### config.mk
export PLATFORM = asap7
export DESIGN_NAME = uart_fifo_flat
export DESIGN_NICKNAME = d
export VERILOG_FILES = /design/src/rtl/uart_fifo_if.sv /design/src/rtl/uart_fifo.sv /design/src/flat_wrapper.sv
export SDC_FILE = /design/constraint.sdc
export NUM_CORES = 1
export LEC_CHECK = 0
export BUFFER_PORTS_ARGS = -buffer_cell BUFx2_ASAP7_75t_R
export CORE_ASPECT_RATIO = 1.25
export CORE_UTILIZATION = 38
export CORNER = BC
export CTS_BUF_LIST = BUFx2_ASAP7_75t_R
export CTS_CLUSTER_DIAMETER = 30
export DETAILED_ROUTE_END_ITERATION = 16
export PLACE_DENSITY_LB_ADDON = 0.2
export SLEW_MARGIN = 5
export SYNTH_ARGS = -nofsm -noshare
export SYNTH_HDL_FRONTEND = slang
export SYNTH_SLANG_ARGS = --single-unit
export TNS_END_PERCENT = 100
### constraint.sdc
# times in ps, capacitances in fF
create_clock -name clk -period 760 [get_ports clk]
set_input_delay 76 -clock clk [delete_from_list [all_inputs] [get_ports clk]]
set_output_delay 76 -clock clk [all_outputs]
set_load 5 [all_outputs]
### src/rtl/uart_fifo_if.sv
// CPU-side bus of uart_fifo: control word, TX push, RX pop, sticky-flag clear, status and interrupt.
interface uart_fifo_if;
    logic [31:0] ctrl;
    logic [7:0]  tx_data;
    logic        tx_wr;
    logic [7:0]  rx_data;
    logic        rx_rd;
    logic        clear_flags;
    logic [31:0] status;
    logic        irq;

    modport master (output ctrl, tx_data, tx_wr, rx_rd, clear_flags,
                    input  rx_data, status, irq);
    modport slave  (input  ctrl, tx_data, tx_wr, rx_rd, clear_flags,
                    output rx_data, status, irq);
endinterface

### src/rtl/uart_fifo.sv
// Full-duplex UART with TX/RX FIFOs, runtime frame format, sticky error flags and level irq.
// Parity support is compiled in only when UART_PARITY_EN is defined.
module uart_fifo #(
    parameter int FIFO_DEPTH = 16,
    parameter int DIV_W      = 16
) (
    input  logic       clk,
    input  logic       rst_n,
    uart_fifo_if.slave bus,
    input  logic       pin_rx_i,
    output logic       pin_tx_o
);
    localparam int AW = (FIFO_DEPTH > 1) ? $clog2(FIFO_DEPTH) : 1;
    localparam int CW = AW + 1;
    localparam logic [CW-1:0] FULL_C = CW'(FIFO_DEPTH);

    typedef enum logic [2:0] {
        TX_IDLE = 3'd0, TX_START = 3'd1, TX_DATA = 3'd2,
        TX_PARITY = 3'd3, TX_STOP1 = 3'd4, TX_STOP2 = 3'd5
    } tx_state_e;

    typedef enum logic [2:0] {
        RX_IDLE = 3'd0, RX_START = 3'd1, RX_DATA = 3'd2,
        RX_PARITY = 3'd3, RX_STOP = 3'd4, RX_WAIT_HIGH = 3'd5
    } rx_state_e;

    function automatic logic parity8(input logic [7:0] d, input logic odd);
        return (^d) ^ odd;
    endfunction

    logic [DIV_W-1:0] cfg_div_s;
    logic             cfg_pen_s, cfg_odd_s, cfg_two_s;
    logic             par_set_s;
    logic             unused_s;

    // TX FIFO
    logic [7:0]    tx_mem_q [FIFO_DEPTH];
    logic [AW-1:0] tx_wp_q, tx_rp_q;
    logic [CW-1:0] tx_cnt_q;
    logic          tx_push_s, tx_pop_s;

    // RX FIFO
    logic [7:0]    rx_mem_q [FIFO_DEPTH];
    logic [AW-1:0] rx_wp_q, rx_rp_q;
    logic [CW-1:0] rx_cnt_q;
    logic          rx_pop_s, rx_wr_s;

    // TX FSM
    tx_state_e        tx_state_q, tx_state_d;
    logic [DIV_W-1:0] tx_baud_q, tx_baud_d, tx_div_q, tx_div_d;
    logic [2:0]       tx_bit_q, tx_bit_d;
    logic [7:0]       tx_byte_q, tx_byte_d;
    logic             tx_pen_q, tx_pen_d, tx_odd_q, tx_odd_d, tx_two_q, tx_two_d;
    logic             pin_tx_q, pin_tx_d, tx_end_s;

    // RX FSM
    logic [2:0]       rx_sync_q;
    logic             rx_prev_q, rx_s;
    rx_state_e        rx_state_q, rx_state_d;
    logic [DIV_W-1:0] rx_baud_q, rx_baud_d, rx_div_q, rx_div_d;
    logic [2:0]       rx_bit_q, rx_bit_d;
    logic [7:0]       rx_shift_q, rx_shift_d;
    logic             rx_pen_q, rx_pen_d, rx_odd_q, rx_odd_d;
    logic             rx_par_bad_q, rx_par_bad_d, rx_push_q, rx_push_d;
    logic             ferr_set_s, ovf_set_s;

    // Flags and registered outputs
    logic        ovf_q, ovf_d, perr_q, perr_d, ferr_q, ferr_d;
    logic [31:0] status_q, status_d;
    logic        irq_q, irq_d;
    logic        tx_busy_s, tx_empty_s, rx_avail_s;

    assign cfg_div_s = (bus.ctrl[DIV_W-1:0] < DIV_W'(3)) ? DIV_W'(3) : bus.ctrl[DIV_W-1:0];
    assign cfg_two_s = bus.ctrl[18];
`ifdef UART_PARITY_EN
    assign cfg_pen_s = bus.ctrl[16];
    assign cfg_odd_s = bus.ctrl[17];
    assign par_set_s = rx_wr_s && rx_par_bad_q;
    assign unused_s  = ^bus.ctrl[31:21];
`else
    assign cfg_pen_s = 1'b0;
    assign cfg_odd_s = 1'b0;
    assign par_set_s = 1'b0;
    assign unused_s  = ^{bus.ctrl[31:21], bus.ctrl[17:16], rx_par_bad_q};
`endif

    assign tx_push_s = bus.tx_wr && (tx_cnt_q != FULL_C);
    // A pop frees a slot in the same cycle, so a push into a full RX FIFO still lands.
    assign rx_pop_s  = bus.rx_rd && (rx_cnt_q != CW'(0));
    assign rx_wr_s   = rx_push_q && ((rx_cnt_q != FULL_C) || rx_pop_s);
    assign ovf_set_s = rx_push_q && !rx_wr_s;
    assign rx_s      = rx_sync_q[2];

    assign bus.rx_data = (rx_cnt_q != CW'(0)) ? rx_mem_q[rx_rp_q] : 8'd0;
    assign bus.status  = status_q;
    assign bus.irq     = irq_q;
    assign pin_tx_o    = pin_tx_q;

    always_ff @(posedge clk) begin
        if (tx_push_s) begin
            tx_mem_q[tx_wp_q] <= bus.tx_data;
        end
        if (rx_wr_s) begin
            rx_mem_q[rx_wp_q] <= rx_shift_q;
        end
    end

    always_ff @(posedge clk or negedge rst_n) begin
        if (!rst_n) begin
            tx_wp_q  <= '0;
            tx_rp_q  <= '0;
            tx_cnt_q <= '0;
            rx_wp_q  <= '0;
            rx_rp_q  <= '0;
            rx_cnt_q <= '0;
        end else begin
            tx_wp_q  <= tx_wp_q + AW'(tx_push_s);
            tx_rp_q  <= tx_rp_q + AW'(tx_pop_s);
            tx_cnt_q <= tx_cnt_q + CW'(tx_push_s) - CW'(tx_pop_s);
            rx_wp_q  <= rx_wp_q + AW'(rx_wr_s);
            rx_rp_q  <= rx_rp_q + AW'(rx_pop_s);
            rx_cnt_q <= rx_cnt_q + CW'(rx_wr_s) - CW'(rx_pop_s);
        end
    end

    // TX next state: pin_tx is registered from the next state so each bit lasts exactly div+1 clocks.
    always_comb begin
        tx_state_d = tx_state_q;
        tx_baud_d  = tx_baud_q + DIV_W'(1);
        tx_bit_d   = tx_bit_q;
        tx_byte_d  = tx_byte_q;
        tx_div_d   = tx_div_q;
        tx_pen_d   = tx_pen_q;
        tx_odd_d   = tx_odd_q;
        tx_two_d   = tx_two_q;
        pin_tx_d   = pin_tx_q;
        tx_pop_s   = 1'b0;
        tx_end_s   = 1'b0;
        case (tx_state_q)
            TX_IDLE: begin
                pin_tx_d = 1'b1;
            end
            TX_START: begin
                if (tx_baud_q == tx_div_q) begin
                    tx_state_d = TX_DATA;
                    tx_baud_d  = DIV_W'(0);
                    tx_bit_d   = 3'd0;
                    pin_tx_d   = tx_byte_q[0];
                end else begin
                    tx_state_d = TX_START;
                end
            end
            TX_DATA: begin
                if (tx_baud_q == tx_div_q) begin
                    tx_baud_d = DIV_W'(0);
                    if (tx_bit_q == 3'd7) begin
                        if (tx_pen_q) begin
                            tx_state_d = TX_PARITY;
                            pin_tx_d   = parity8(tx_byte_q, tx_odd_q);
                        end else begin
                            tx_state_d = TX_STOP1;
                            pin_tx_d   = 1'b1;
                        end
                    end else begin
                        tx_bit_d = tx_bit_q + 3'd1;
                        pin_tx_d = tx_byte_q[tx_bit_q + 3'd1];
                    end
                end else begin
                    tx_state_d = TX_DATA;
                end
            end
            TX_PARITY: begin
                if (tx_baud_q == tx_div_q) begin
                    tx_state_d = TX_STOP1;
                    tx_baud_d  = DIV_W'(0);
                    pin_tx_d   = 1'b1;
                end else begin
                    tx_state_d = TX_PARITY;
                end
            end
            TX_STOP1: begin
                if ((tx_baud_q == tx_div_q) && tx_two_q) begin
                    tx_state_d = TX_STOP2;
                    tx_baud_d  = DIV_W'(0);
                end else begin
                    tx_end_s = (tx_baud_q == tx_div_q);
                end
            end
            TX_STOP2: begin
                tx_end_s = (tx_baud_q == tx_div_q);
            end
            default: begin
                tx_state_d = TX_IDLE;
                pin_tx_d   = 1'b1;
            end
        endcase
        if ((tx_state_q == TX_IDLE) || tx_end_s) begin
            tx_baud_d = DIV_W'(0);
            if (tx_cnt_q != CW'(0)) begin
                tx_state_d = TX_START;
                tx_pop_s   = 1'b1;
                tx_byte_d  = tx_mem_q[tx_rp_q];
                tx_div_d   = cfg_div_s;
                tx_pen_d   = cfg_pen_s;
                tx_odd_d   = cfg_odd_s;
                tx_two_d   = cfg_two_s;
                pin_tx_d   = 1'b0;
            end else begin
                tx_state_d = TX_IDLE;
                pin_tx_d   = 1'b1;
            end
        end else begin
            tx_pop_s = 1'b0;
        end
    end

    always_ff @(posedge clk or negedge rst_n) begin
        if (!rst_n) begin
            tx_state_q <= TX_IDLE;
            tx_baud_q  <= '0;
            tx_bit_q   <= 3'd0;
            tx_byte_q  <= 8'd0;
            tx_div_q   <= DIV_W'(3);
            tx_pen_q   <= 1'b0;
            tx_odd_q   <= 1'b0;
            tx_two_q   <= 1'b0;
            pin_tx_q   <= 1'b1;
        end else begin
            tx_state_q <= tx_state_d;
            tx_baud_q  <= tx_baud_d;
            tx_bit_q   <= tx_bit_d;
            tx_byte_q  <= tx_byte_d;
            tx_div_q   <= tx_div_d;
            tx_pen_q   <= tx_pen_d;
            tx_odd_q   <= tx_odd_d;
            tx_two_q   <= tx_two_d;
            pin_tx_q   <= pin_tx_d;
        end
    end

    // RX next state: start validated at half-bit, then every sample lands one full bit later.
    always_comb begin
        rx_state_d   = rx_state_q;
        rx_baud_d    = rx_baud_q + DIV_W'(1);
        rx_bit_d     = rx_bit_q;
        rx_shift_d   = rx_shift_q;
        rx_div_d     = rx_div_q;
        rx_pen_d     = rx_pen_q;
        rx_odd_d     = rx_odd_q;
        rx_par_bad_d = rx_par_bad_q;
        rx_push_d    = 1'b0;
        ferr_set_s   = 1'b0;
        case (rx_state_q)
            RX_IDLE: begin
                rx_baud_d = DIV_W'(0);
                if (rx_prev_q && !rx_s) begin
                    rx_state_d   = RX_START;
                    rx_div_d     = cfg_div_s;
                    rx_pen_d     = cfg_pen_s;
                    rx_odd_d     = cfg_odd_s;
                    rx_par_bad_d = 1'b0;
                end else begin
                    rx_state_d = RX_IDLE;
                end
            end
            RX_START: begin
                if (rx_baud_q == (rx_div_q >> 1)) begin
                    rx_baud_d  = DIV_W'(0);
                    rx_bit_d   = 3'd0;
                    rx_state_d = rx_s ? RX_IDLE : RX_DATA;
                end else begin
                    rx_state_d = RX_START;
                end
            end
            RX_DATA: begin
                if (rx_baud_q == rx_div_q) begin
                    rx_baud_d  = DIV_W'(0);
                    rx_shift_d = {rx_s, rx_shift_q[7:1]};
                    rx_bit_d   = rx_bit_q + 3'd1;
                    if (rx_bit_q == 3'd7) begin
                        rx_state_d = rx_pen_q ? RX_PARITY : RX_STOP;
                    end else begin
                        rx_state_d = RX_DATA;
                    end
                end else begin
                    rx_state_d = RX_DATA;
                end
            end
            RX_PARITY: begin
                if (rx_baud_q == rx_div_q) begin
                    rx_baud_d    = DIV_W'(0);
                    rx_par_bad_d = (rx_s != parity8(rx_shift_q, rx_odd_q));
                    rx_state_d   = RX_STOP;
                end else begin
                    rx_state_d = RX_PARITY;
                end
            end
            RX_STOP: begin
                if (rx_baud_q == rx_div_q) begin
                    rx_baud_d  = DIV_W'(0);
                    rx_push_d  = rx_s;
                    ferr_set_s = !rx_s;
                    rx_state_d = rx_s ? RX_IDLE : RX_WAIT_HIGH;
                end else begin
                    rx_state_d = RX_STOP;
                end
            end
            RX_WAIT_HIGH: begin
                rx_baud_d  = DIV_W'(0);
                rx_state_d = rx_s ? RX_IDLE : RX_WAIT_HIGH;
            end
            default: begin
                rx_state_d = RX_IDLE;
            end
        endcase
    end

    always_ff @(posedge clk or negedge rst_n) begin
        if (!rst_n) begin
            rx_sync_q    <= 3'b111;
            rx_prev_q    <= 1'b1;
            rx_state_q   <= RX_IDLE;
            rx_baud_q    <= '0;
            rx_bit_q     <= 3'd0;
            rx_shift_q   <= 8'd0;
            rx_div_q     <= DIV_W'(3);
            rx_pen_q     <= 1'b0;
            rx_odd_q     <= 1'b0;
            rx_par_bad_q <= 1'b0;
            rx_push_q    <= 1'b0;
        end else begin
            rx_sync_q    <= {rx_sync_q[1:0], pin_rx_i};
            rx_prev_q    <= rx_s;
            rx_state_q   <= rx_state_d;
            rx_baud_q    <= rx_baud_d;
            rx_bit_q     <= rx_bit_d;
            rx_shift_q   <= rx_shift_d;
            rx_div_q     <= rx_div_d;
            rx_pen_q     <= rx_pen_d;
            rx_odd_q     <= rx_odd_d;
            rx_par_bad_q <= rx_par_bad_d;
            rx_push_q    <= rx_push_d;
        end
    end

    // Sticky flags: a set in the same cycle as clear_flags wins.
    always_comb begin
        tx_busy_s  = (tx_state_q != TX_IDLE);
        tx_empty_s = (tx_cnt_q == CW'(0));
        rx_avail_s = (rx_cnt_q != CW'(0));
        ovf_d      = ovf_set_s  | (ovf_q  & ~bus.clear_flags);
        perr_d     = par_set_s  | (perr_q & ~bus.clear_flags);
        ferr_d     = ferr_set_s | (ferr_q & ~bus.clear_flags);
        status_d   = {8'd0, 8'(tx_cnt_q), 8'(rx_cnt_q), 1'b0, tx_empty_s, ferr_q, perr_q,
                      (tx_cnt_q == FULL_C), ovf_q, rx_avail_s, tx_busy_s};
        irq_d      = (bus.ctrl[19] & rx_avail_s) | (bus.ctrl[20] & tx_empty_s & ~tx_busy_s);
    end

    always_ff @(posedge clk or negedge rst_n) begin
        if (!rst_n) begin
            ovf_q    <= 1'b0;
            perr_q   <= 1'b0;
            ferr_q   <= 1'b0;
            status_q <= 32'd0;
            irq_q    <= 1'b0;
        end else begin
            ovf_q    <= ovf_d;
            perr_q   <= perr_d;
            ferr_q   <= ferr_d;
            status_q <= status_d;
            irq_q    <= irq_d;
        end
    end
endmodule

### src/flat_wrapper.sv
// flat-port wrapper written by rule: the top's interface ports become plain ports
module uart_fifo_flat 
#(
    parameter int FIFO_DEPTH = 16,
    parameter int DIV_W      = 16
)
  (clk, rst_n, pin_rx_i, pin_tx_o, bus_ctrl, bus_tx_data, bus_tx_wr, bus_rx_rd, bus_clear_flags, bus_rx_data, bus_status, bus_irq);
  uart_fifo_if bus_i ();
  input  logic clk;
  input  logic rst_n;
  input  logic pin_rx_i;
  output logic pin_tx_o;
  input wire logic [$bits(bus_i.ctrl)-1:0] bus_ctrl;
  input wire logic [$bits(bus_i.tx_data)-1:0] bus_tx_data;
  input wire logic [$bits(bus_i.tx_wr)-1:0] bus_tx_wr;
  input wire logic [$bits(bus_i.rx_rd)-1:0] bus_rx_rd;
  input wire logic [$bits(bus_i.clear_flags)-1:0] bus_clear_flags;
  output wire logic [$bits(bus_i.rx_data)-1:0] bus_rx_data;
  output wire logic [$bits(bus_i.status)-1:0] bus_status;
  output wire logic [$bits(bus_i.irq)-1:0] bus_irq;
  assign bus_i.ctrl = bus_ctrl;
  assign bus_i.tx_data = bus_tx_data;
  assign bus_i.tx_wr = bus_tx_wr;
  assign bus_i.rx_rd = bus_rx_rd;
  assign bus_i.clear_flags = bus_clear_flags;
  assign bus_rx_data = bus_i.rx_data;
  assign bus_status = bus_i.status;
  assign bus_irq = bus_i.irq;
  uart_fifo #(.FIFO_DEPTH(FIFO_DEPTH), .DIV_W(DIV_W)) u_core (.clk(clk), .rst_n(rst_n), .bus(bus_i), .pin_rx_i(pin_rx_i), .pin_tx_o(pin_tx_o));
endmodule
==> impl_metrics.sql, run 1 <==
INSERT INTO impl_metrics (metric_group, metric, value, unit) VALUES
('cts', 'clock_path_buffers', '3', ''),
('route', 'route.layer.m2.wl', '2290', 'um'),
('timing', 'clock_skew', '7.81', 'ps'),
('route', 'wl_m3', '3010', 'um'),
('route', 'drt_iter0_markers', '339', ''),
('worst_setup_path', 'rr_startpoint', 'u_core.tx_cnt_q[2]', ''),
('die', 'die_width', '26.5', 'um'),
('worst_setup_path', 'timing.critical_path.fanout_max', '66', ''),
('hold_path', 'hold-path-cell-count', '2', ''),
('synth', 'synth_seq_area_share', '0.457', ''),
('route', 'antenna_violating_nets_post_route', '0', ''),
('route', 'wl_m4', '365', 'um'),
('synth', 'post_synth_main_area_contributors', 'DFFHQNx1_ASAP7_75t_R 26%, DFFASRHQNx1_ASAP7_75t_R 19%, NAND2x1_ASAP7_75t_R 6.1%', ''),
('cts', 'ctsResizeCount', '0', ''),
('layout', 'finish.net_count', '2306', ''),
('synth', 'yosys_register_bits', '402', ''),
('synth', 'syn_inst', '2106', ''),
('timing', 'finalHoldViolations', '0', ''),
('worst_setup_path', 'sort_of_element_at_the_start_of_the_critical_path', 'register', ''),
('worst_setup_path', 'critical_path_arrival', '393', 'ps'),
('cts', 'clockRootBuffer', 'BUFx2_ASAP7_75t_R', ''),
('layout', 'area_growth_syn_to_layout', '6.00', '%'),
('synth', 'yosys.area.top_type_share', '0.263', ''),
('timing', 'setup_repair_after_global_routing_missed_its_margin', 'false', ''),
('grt', 'grt.total_usage', '0.0799', ''),
('layout', 'fraction_of_layout_instances_using_a_drive_strength_above_1', '0.247', ''),
('cts', 'cts_tree', 'built', ''),
('worst_setup_path', 'setup.worst_path.class', 'reg2out', ''),
('route', 'routed-via-count', '18724', ''),
('cts', 'clk_pin_slew', '19', 'ps'),
('synth', 'yosys.area.top_type', 'DFFHQNx1_ASAP7_75t_R', ''),
('worst_setup_path', 'critical_path.slowest_cell', 'DFFASRHQNx1_ASAP7_75t_R', ''),
('die', 'floorplan.die.height', '32.6', 'um'),
('route', 'route.final.wire_length', '5800', 'um'),
('grt', 'vias_in_the_first_global_route', '17213', ''),
('placed_design', 'gpl.final_weighted_congestion', '0.547', ''),
('status', 'status', 'complete, no violations', ''),
('synth', 'syn_area', '284', 'um^2'),
('synth', 'synth_area_per_cell', '0.135', 'um^2'),
('worst_setup_path', 'sequence_of_cells_on_the_critical_path', 'BUFx6f, OA211x2, OR3x1, AND3x1, OA21x2, BUFx2', ''),
('power', 'power.sequential.fraction', '0.443', ''),
('route', 'routed_wire_length_per_instance', '2.29', 'um'),
('power', 'power_switching_share', '0.336', ''),
('grt', 'wire_length_of_the_first_global_routing_pass', '8950', 'um'),
('grt', 'overflow', '0', ''),
('placed_design', 'detailed_place_hpwl', '3690', 'um'),
('layout', 'top_library_cells_by_usage_in_the_layout_fill_and_taps_aside', '256 x DFFHQNx1_ASAP7_75t_R, 215 x INVx1_ASAP7_75t_R, 197 x NAND2x1_ASAP7_75t_R', ''),
('worst_setup_path', 'crit_path_launch', 'u_core.rx_rp_q[1]', ''),
('synth', 'synth_warn', '1', ''),
('power', 'max-vdd-ir-drop', '2.03', 'mV'),
('worst_setup_path', 'worst_r2r_endpoint', 'u_core.tx_mem_q[3][0]', ''),
('timing', 'tightestPinTransition', '253', 'ps'),
('timing', 'fin_tns_setup', '0', 'ps'),
('power', 'p_leak', '173', 'nW'),
('hold_path', 'hold_removal_path_class', 'in2reg', ''),
('cts', 'cts.sinks', '402', ''),
('timing', 'achievable-frequency', '2.13', 'GHz'),
('timing', 'report.final.slew_viol_count', '0', ''),
('power', 'power_report.internal_total', '0.00186', 'W'),
('worst_setup_path', 'worstPathRequired', '684', 'ps'),
('timing', 'final.min_clock_period', '469', 'ps'),
('synth', 'yosysUniqueCellTypes', '34', ''),
('placed_design', 'dpl-instance-area', '292', 'um^2'),
('layout', 'stdcell_area', '301', 'um^2'),
('die', 'floorplan.rows', '112', ''),
('layout', 'layout.cells.most_common', 'DFFHQNx1_ASAP7_75t_R', ''),
('worst_setup_path', 'worstRegToRegCells', '6', ''),
('die', 'initial_core_util', '0.385', ''),
('worst_setup_path', 'rrSetupSlack', '398', 'ps'),
('cts', 'numCtsBuffers', '73', ''),
('route', 'first_pass_iteration_count_of_the_detailed_router', '4', '');
-- stage by stage --
| step | setup WS, ps | utilization | instances | hold slack (ps) | power, W |
|---|---|---|---|---|---|
| after CTS | 286 | 0.408 | 2533 | 0.623 | 0.00282 |
| after global routing | 269 | 0.408 | 2535 | 2.34 | 0.00290 |
| after detailed placement | 379 | 0.395 | 2401 | 31.8 | 0.00233 |
| final | 291 | 0.408 | 2535 | 14.4 | 0.00281 |
| after floorplan | 443 | - | 2265 | 30.8 | 0.00221 |
| after global placement | 380 | 0.395 | 2401 | 32.1 | 0.00232 |
-- final cells by class --
type | instances | area (um^2) | share of cell area
Multi-Input combinational cell | 1331 | 133 | 0.442
Sequential cell | 402 | 130 | 0.431
Inverter | 214 | 9.36 | 0.0311
Clock buffer | 122 | 8.89 | 0.0295
Tie cell | 161 | 7.04 | 0.0234
Tap cell | 224 | 6.53 | 0.0217
Timing Repair Buffer | 75 | 5.86 | 0.0195
Clock inverter | 6 | 0.335 | 0.00111
-- worst min-delay path by stage --
stage,startpoint,to
floorplan,u_core.rx_sync_q[0],u_core.rx_sync_q[1]
global placement,u_core.rx_sync_q[1],u_core.rx_sync_q[2]
detailed placement,u_core.rx_sync_q[1],u_core.rx_sync_q[2]
CTS,rst_n,u_core.tx_div_q[5]
global route,bus_clear_flags,u_core.perr_q
finish,bus_ctrl[6],u_core.rx_div_q[6]
-- cells in the mapped netlist, drive strengths merged --
library cell  count
AO22              1
OA21            103
OR3              82
XNOR2            48
OA22              1
NOR2            111
AO32              6
OA211           132
AOI22             7
OR5               7
BUF             157
NAND2           197
FA                2
DFFHQN          256
OR2              11
AO221             1
INV             214
OAI21            21
DFFASRHQN       146
AND5              2
AND2             50
AOI211            1
TIEHI             1
AOI21           124
XOR2             22
AND4             18
OR4              12
OA222             1
OAI22             3
AND3            189
AO21            179
TIELO             1
-- worst max-delay path: cells and delay by family, from the launching register on --
kind	cells	cell delay (ps)
DFF	1	96
and+or+nand+nor	2	41
AOI/OAI and AO/OA	2	67
buffers and inverters	2	61
-- power by group through the flow --
stage / sequential (W) / combinational [W] / clock [W]
6_report: 0.00124 / 0.00106 / 0.000504
5_1_grt: 0.00125 / 0.00111 / 0.000543
4_1_cts: 0.00124 / 0.00106 / 0.000513
3_5_place_dp: 0.00127 / 0.00106 / 0
3_3_place_gp: 0.00127 / 0.00105 / 0
2_1_floorplan: 0.00123 / 0.000979 / 0
-- flip-flops by register name (all words and copies together), names as in the netlist, 4 cells and up --
| name | cells |
|---|---|
| u_core.rx_mem_q | 128 |
| u_core.tx_mem_q | 128 |
| u_core.bus.status | 17 |
| u_core.rx_baud_q | 16 |
| u_core.rx_div_q | 16 |
| u_core.tx_baud_q | 16 |
| u_core.tx_div_q | 16 |
| u_core.rx_shift_q | 8 |
| u_core.tx_byte_q | 8 |
| u_core.rx_cnt_q | 5 |
| u_core.tx_cnt_q | 5 |
| u_core.rx_rp_q | 4 |
| u_core.rx_wp_q | 4 |
| u_core.tx_rp_q | 4 |
| u_core.tx_wp_q | 4 |
-- kinds of logic after synthesis --
kind of cell	after synthesis	share of synthesized area
and+or+nand+nor	679	0.212
AOI/OAI and AO/OA	580	0.216
DFF	402	0.457
buffers and inverters	371	0.0735
xor gates and xnor gates	70	0.0395
adders and majority gates	2	0.00144
other	2	0.000308
-- per-layer routing --
metal | part of all wire | GRT usage
M7 | 0 | 0
M5 | 0.023 | 0.0195
M6 | 0 | 0
M2 | 0.39 | 0.178
M3 | 0.52 | 0.173
M4 | 0.063 | 0.0167
Note: power is estimated with default switching activity, not from simulation.
==> run 2: changes to the inputs <==
Clock period 760 ps to 480 ps, I/O delays scaled along.
==> impl_metrics.sql, run 2 (synthesis results as in run 1) <==
INSERT INTO impl_metrics (metric_group, metric, value, unit) VALUES
('route', 'antenna_violating_nets_post_route', '0', ''),
('worst_setup_path', 'crit_path_launch', 'u_core.rx_rp_q[0]', ''),
('layout', 'top_library_cells_by_usage_in_the_layout_fill_and_taps_aside', '256 x DFFHQNx1_ASAP7_75t_R, 231 x BUFx2_ASAP7_75t_R, 216 x INVx1_ASAP7_75t_R', ''),
('route', 'route.final.wire_length', '5950', 'um'),
('worst_setup_path', 'sort_of_element_at_the_start_of_the_critical_path', 'register', ''),
('route', 'routed-via-count', '19115', ''),
('timing', 'finalHoldViolations', '0', ''),
('cts', 'clk_pin_slew', '19', 'ps'),
('die', 'floorplan.die.height', '32.6', 'um'),
('power', 'p_leak', '177', 'nW'),
('layout', 'fraction_of_layout_instances_using_a_drive_strength_above_1', '0.267', ''),
('power', 'p_clk_frac', '0.172', ''),
('worst_setup_path', 'critPathCapture', 'bus_rx_data[7]', ''),
('layout', 'layout.cells.most_common', 'DFFHQNx1_ASAP7_75t_R', ''),
('cts', 'cts.repair_timing.setup_buffer_count', '0', ''),
('timing', 'setup_viol', '0', ''),
('timing', 'fin_tns_setup', '0', 'ps'),
('timing', 'report.final.slew_viol_count', '0', ''),
('grt', 'vias_in_the_first_global_route', '17559', ''),
('cts', 'ctsResizeCount', '0', ''),
('grt', 'grt.total_usage', '0.0821', ''),
('cts', 'clockRootBuffer', 'BUFx2_ASAP7_75t_R', ''),
('worst_setup_path', 'endpoint_kind', 'primary output', ''),
('timing', 'slew_headroom', '0.277', ''),
('grt', 'wire_length_of_the_first_global_routing_pass', '9240', 'um'),
('worst_setup_path', 'worstPathRequired', '432', 'ps'),
('power', 'combinationalPowerShare', '0.384', ''),
('route', 'drt_iter0_markers', '492', ''),
('layout', 'area_growth_syn_to_layout', '7.68', '%'),
('die', 'fp.coreArea', '738', 'um^2'),
('power', 'power_report.internal_total', '0.00293', 'W'),
('die', 'floorplan.rows', '112', ''),
('power', 'power.net_switching', '0.00151', 'W'),
('cts', 'htree_levels', '3', ''),
('die', 'die_area', '862', 'um^2'),
('power', 'max-vdd-ir-drop', '4.46', 'mV'),
('cts', 'cts_tree', 'built', ''),
('grt', 'overflow', '0', ''),
('die', 'die_width', '26.5', 'um'),
('worst_setup_path', 'rrSetupSlack', '125', 'ps'),
('timing', 'tightestPinTransition', '231', 'ps'),
('worst_setup_path', 'critical_path_arrival', '375', 'ps'),
('route', 'routed_wire_length_per_instance', '2.29', 'um'),
('status', 'status', 'complete, no violations', ''),
('power', 'power_switching_share', '0.340', ''),
('worst_setup_path', 'setup.worst_path.class', 'reg2out', ''),
('timing', 'setup_ws', '56.7', 'ps'),
('timing', 'final.min_clock_period', '423', 'ps'),
('run', 'cap_viol_max_count', '0', ''),
('placed_design', 'dp_slack', '127', 'ps'),
('timing', 'setup_repair_after_global_routing_missed_its_margin', 'false', ''),
('power', 'p_per_area', '14500', 'mW/mm^2'),
('die', 'pin_count', '88', ''),
('power', 'power.sequential.fraction', '0.444', ''),
('route', 'viasPerCell', '7.35', ''),
('placed_design', 'port-buffer-count', '59', ''),
('cts', 'clk-insertion-delay-late', '80', 'ps'),
('layout', 'diode_count', '0', ''),
('timing', 'achievable-frequency', '2.36', 'GHz'),
('die', 'initial_core_util', '0.385', ''),
('worst_setup_path', 'rr_startpoint', 'u_core.tx_baud_q[7]', ''),
('route', 'first_pass_iteration_count_of_the_detailed_router', '3', ''),
('worst_setup_path', 'timing.critical_path.fanout_max', '35', ''),
('grt', 'grt_max_degree', '70', ''),
('layout', 'finish.net_count', '2380', ''),
('placed_design', 'detailed_place_hpwl', '3810', 'um'),
('route', 'drc', '0', ''),
('placed_design', 'gpl.final_weighted_congestion', '0.538', ''),
('timing', 'clock_skew', '8.02', 'ps'),
('cts', 'numCtsBuffers', '73', ''),
('cts', 'cts.sinks', '402', ''),
('cts', 'clock_path_buffers', '3', ''),
('worst_setup_path', 'worst_r2r_endpoint', 'u_core.tx_cnt_q[4]', ''),
('timing', 'post-route-period-util', '0.882', ''),
('hold_path', 'hold_removal_path_class', 'in2reg', ''),
('worst_setup_path', 'worstRegToRegCells', '12', '');
run 2: routing by layer:
layer  GRT usage  wire (um)
M7             0          0
M6             0          0
M5        0.0196        147
M4        0.0175        438
M3         0.173       3050
M2         0.189       2310
run 2: how the worst min path moves through the flow:
| stage | startpoint | to | slack (ps) | cells after the start |
|---|---|---|---|---|
| detailed placement | u_core.rx_sync_q[0] | u_core.rx_sync_q[1] | 32 | 1 |
| CTS | bus_ctrl[9] | u_core.rx_div_q[9] | 0.09 | 4 |
| global placement | u_core.rx_sync_q[1] | u_core.rx_sync_q[2] | 32 | 1 |
| finish | bus_ctrl[11] | u_core.rx_div_q[11] | 11 | 4 |
| global route | bus_ctrl[11] | u_core.rx_div_q[11] | 0.3 | 4 |
| floorplan | rst_n | u_core.pin_tx_o | 22 | 0 |
run 2: timing repair:
item,in CTS,in global routing
hold buffers,55,12
hold endpoints to repair,150,18
endpoints found under the setup margin,0,0
run 2: through the flow:
| stage | util | area [um^2] | instances | hold WS [ps] | total power [W] |
|---|---|---|---|---|---|
| floorplan | - | 291 | 2265 | 22.2 | 0.00350 |
| global placement | 0.397 | 293 | 2414 | 32.3 | 0.00369 |
| detailed placement | 0.397 | 293 | 2414 | 32.0 | 0.00370 |
| CTS | 0.413 | 305 | 2588 | 0.0916 | 0.00445 |
| global route | 0.415 | 306 | 2600 | 0.306 | 0.00459 |
| finish | 0.415 | 306 | 2600 | 11.1 | 0.00444 |
run 2: critical path: stages, from the launching register on:
cell	delay [ps]
DFFASRHQNx1_ASAP7_75t_R	41
BUFx3_ASAP7_75t_R	32
INVx1_ASAP7_75t_R	73
OA211x2_ASAP7_75t_R	61
OR3x1_ASAP7_75t_R	20
OA211x2_ASAP7_75t_R	27
OA21x2_ASAP7_75t_R	18
BUFx2_ASAP7_75t_R	19
run 2: cell type report:
cell class	count	area, um^2
Fill cell	3652	432
Multi-Input combinational cell	1331	133
Sequential cell	402	130
Timing Repair Buffer	149	11.4
Inverter	214	9.36
Clock buffer	106	7.73
Tie cell	161	7.04
Tap cell	224	6.53
Clock inverter	13	0.744
run 2: power groups by stage:
stage	clock, W	sequential, W	combinational [W]
CTS	0.000776	0.00197	0.00170
finish	0.000764	0.00197	0.00171
floorplan	0	0.00195	0.00155
global placement	0	0.00201	0.00168
global route	0.000824	0.00199	0.00178
detailed placement	0	0.00201	0.00169
==> run 3: changes to the inputs <==
Settings changed: RECOVER_POWER set to 50.
==> impl_metrics.sql, run 3 (synthesis results as in run 1) <==
INSERT INTO impl_metrics (metric_group, metric, value, unit) VALUES
('layout', 'fillers', '3655', ''),
('die', 'pin_count', '88', ''),
('timing', 'finalHoldViolations', '0', ''),
('run', 'cap_viol_max_count', '0', ''),
('worst_setup_path', 'maximum_single_stage_delay_on_the_critical_path', '73', 'ps'),
('grt', 'gr-max-usage-layer', 'M2', ''),
('timing', 'setup_repair_after_global_routing_missed_its_margin', 'false', ''),
('worst_setup_path', 'setup.worst_path.class', 'reg2out', ''),
('die', 'die_width', '26.5', 'um'),
('route', 'viasPerCell', '7.37', ''),
('route', 'routed-via-count', '19160', ''),
('worst_setup_path', 'critical_path.slowest_cell', 'INVx1_ASAP7_75t_R', ''),
('cts', 'cts_tree', 'built', ''),
('cts', 'clk-insertion-delay-late', '79', 'ps'),
('worst_setup_path', 'timing.critical_path.fanout_max', '35', ''),
('placed_design', 'gpl.final_weighted_congestion', '0.538', ''),
('route', 'route.final.wire_length', '5950', 'um'),
('layout', 'top_library_cells_by_usage_in_the_layout_fill_and_taps_aside', '256 x DFFHQNx1_ASAP7_75t_R, 234 x BUFx2_ASAP7_75t_R, 216 x INVx1_ASAP7_75t_R', ''),
('layout', 'fraction_of_layout_instances_using_a_drive_strength_above_1', '0.267', ''),
('timing', 'final.min_clock_period', '424', 'ps'),
('power', 'p_leak', '177', 'nW'),
('timing', 'tightestPinTransition', '280', 'ps'),
('route', 'first_pass_iteration_count_of_the_detailed_router', '4', ''),
('placed_design', 'port-buffer-count', '59', ''),
('worst_setup_path', 'timing.critical_path.max_delay_family', 'buffers and inverters', ''),
('power', 'p_per_area', '14500', 'mW/mm^2'),
('cts', 'clk_pin_slew', '19', 'ps'),
('placed_design', 'dp.cells', '2414', ''),
('die', 'floorplan.rows', '112', ''),
('timing', 'setup_viol', '0', ''),
('worst_setup_path', 'worstPathRequired', '432', 'ps'),
('layout', 'layout.cells.most_common', 'DFFHQNx1_ASAP7_75t_R', ''),
('timing', 'achievable-frequency', '2.36', 'GHz'),
('worst_setup_path', 'endpoint_kind', 'primary output', ''),
('layout', 'final_cells', '2600', ''),
('power', 'design_power_total', '0.00444', 'W'),
('die', 'fp.coreArea', '738', 'um^2'),
('layout', 'final_core_utilization', '0.415', ''),
('timing', 'fin_tns_setup', '0', 'ps'),
('worst_setup_path', 'critical_path_arrival', '376', 'ps'),
('layout', 'stdcell_area', '306', 'um^2'),
('worst_setup_path', 'sequence_of_cells_on_the_critical_path', 'BUFx3, INVx1, OA211x2, OR3x1, OA211x2, OA21x2, BUFx2', ''),
('route', 'routed_wire_length_per_instance', '2.29', 'um'),
('grt', 'wire_length_of_the_first_global_routing_pass', '9240', 'um'),
('grt', 'grt.total_usage', '0.0821', ''),
('layout', 'area_growth_syn_to_layout', '7.66', '%'),
('die', 'die_area', '862', 'um^2'),
('cts', 'clockRootBuffer', 'BUFx2_ASAP7_75t_R', ''),
('worst_setup_path', 'sort_of_element_at_the_start_of_the_critical_path', 'register', ''),
('timing', 'report.final.slew_viol_count', '0', ''),
('cts', 'hold_bufs_at_cts', '55', ''),
('layout', 'diode_count', '0', ''),
('placed_design', 'detailed_place_hpwl', '3810', 'um'),
('cts', 'cts.sinks', '402', ''),
('layout', 'seq_area', '130', 'um^2'),
('worst_setup_path', 'cp_bufs_invs', '3', ''),
('route', 'antenna_violating_nets_post_route', '0', ''),
('cts', 'ctsResizeCount', '0', ''),
('route', 'drc', '0', ''),
('layout', 'multi_input_logic_area', '133', 'um^2'),
('cts', 'numCtsBuffers', '73', ''),
('layout', 'finish.net_count', '2380', ''),
('power', 'max-vdd-ir-drop', '4.46', 'mV'),
('die', 'initial_core_util', '0.385', ''),
('grt', 'grt_use_m4', '0.0175', ''),
('die', 'floorplan.die.height', '32.6', 'um'),
('route', 'drt_iter0_markers', '489', ''),
('grt', 'overflow', '0', ''),
('cts', 'htree_levels', '3', ''),
('cts', 'cts.repair_timing.setup_buffer_count', '0', ''),
('status', 'status', 'complete, no violations', ''),
('timing', 'clock_skew', '7.26', 'ps'),
('placed_design', 'dpl-instance-area', '293', 'um^2'),
('grt', 'gr-usage-m2', '0.189', ''),
('timing', 'post-route-period-util', '0.883', ''),
('cts', 'clock_path_buffers', '3', ''),
('grt', 'grt_max_degree', '70', ''),
('grt', 'vias_in_the_first_global_route', '17559', ''),
('timing', 'slew_headroom', '0.124', ''),
('hold_path', 'hold_removal_path_class', 'in2reg', ''),
('worst_setup_path', 'timing.critical_path.mode_cell', 'OA211x2_ASAP7_75t_R', ''),
('grt', 'global_route_m3_usage', '0.173', '');
## run 3: cell count changes in the layout (fill, tap and decap cells not counted)
cell / change
BUFx3_ASAP7_75t_R: -3
BUFx2_ASAP7_75t_R: +3
## run 3: routing by layer
layer	vias up	routed length, um
M7	-	0
M1	7374	-
M6	0	4
M4	150	422
M5	4	149
M3	848	3060
M2	10784	2310
## run 3: layout make-up
| cell class | count | share of cell area |
|---|---|---|
| Timing Repair Buffer | 149 | 0.0371 |
| Tie cell | 161 | 0.0230 |
| Clock inverter | 13 | 0.00243 |
| Multi-Input combinational cell | 1331 | 0.435 |
| Clock buffer | 106 | 0.0253 |
| Tap cell | 224 | 0.0213 |
| Sequential cell | 402 | 0.425 |
| Inverter | 214 | 0.0306 |
## run 3: tightest hold or removal path: cells and delay by family
family / cells / cell delay, ps
buffers and inverters: 3 / 38
AOI/OAI and AO/OA: 1 / 15
## run 3: final timing paths
path / start / end / slack (ps) / cells past startpoint
max in group asynchronous: rst_n / u_core.rx_baud_q[13] / 276 / 3
hold / removal: bus_ctrl[11] / u_core.rx_div_q[11] / 11 / 4
setup / recovery: u_core.rx_rp_q[0] / bus_rx_data[7] / 56 / 7
setup reg to reg: u_core.tx_baud_q[7] / u_core.tx_cnt_q[4] / 124 / 12
min in group asynchronous: rst_n / u_core.tx_div_q[13] / 25 / 2
hold reg to reg: u_core.rx_sync_q[1] / u_core.rx_sync_q[2] / 30 / 1
## run 3: report_power, final
part | switching, W | internal [W]
Combinational | 0.000762 | 0.000944
Clock | 0.000470 | 0.000294
Sequential | 0.000276 | 0.00169
Total | 0.00151 | 0.00293
## run 3: stage by stage
stage	setup slack (ps)	hold WS, ps
after floorplan	163	22.2
after CTS	43.0	0.0916
final	56.0	10.7
after global placement	127	32.3
after detailed placement	127	32.0
after global routing	34.5	0.306
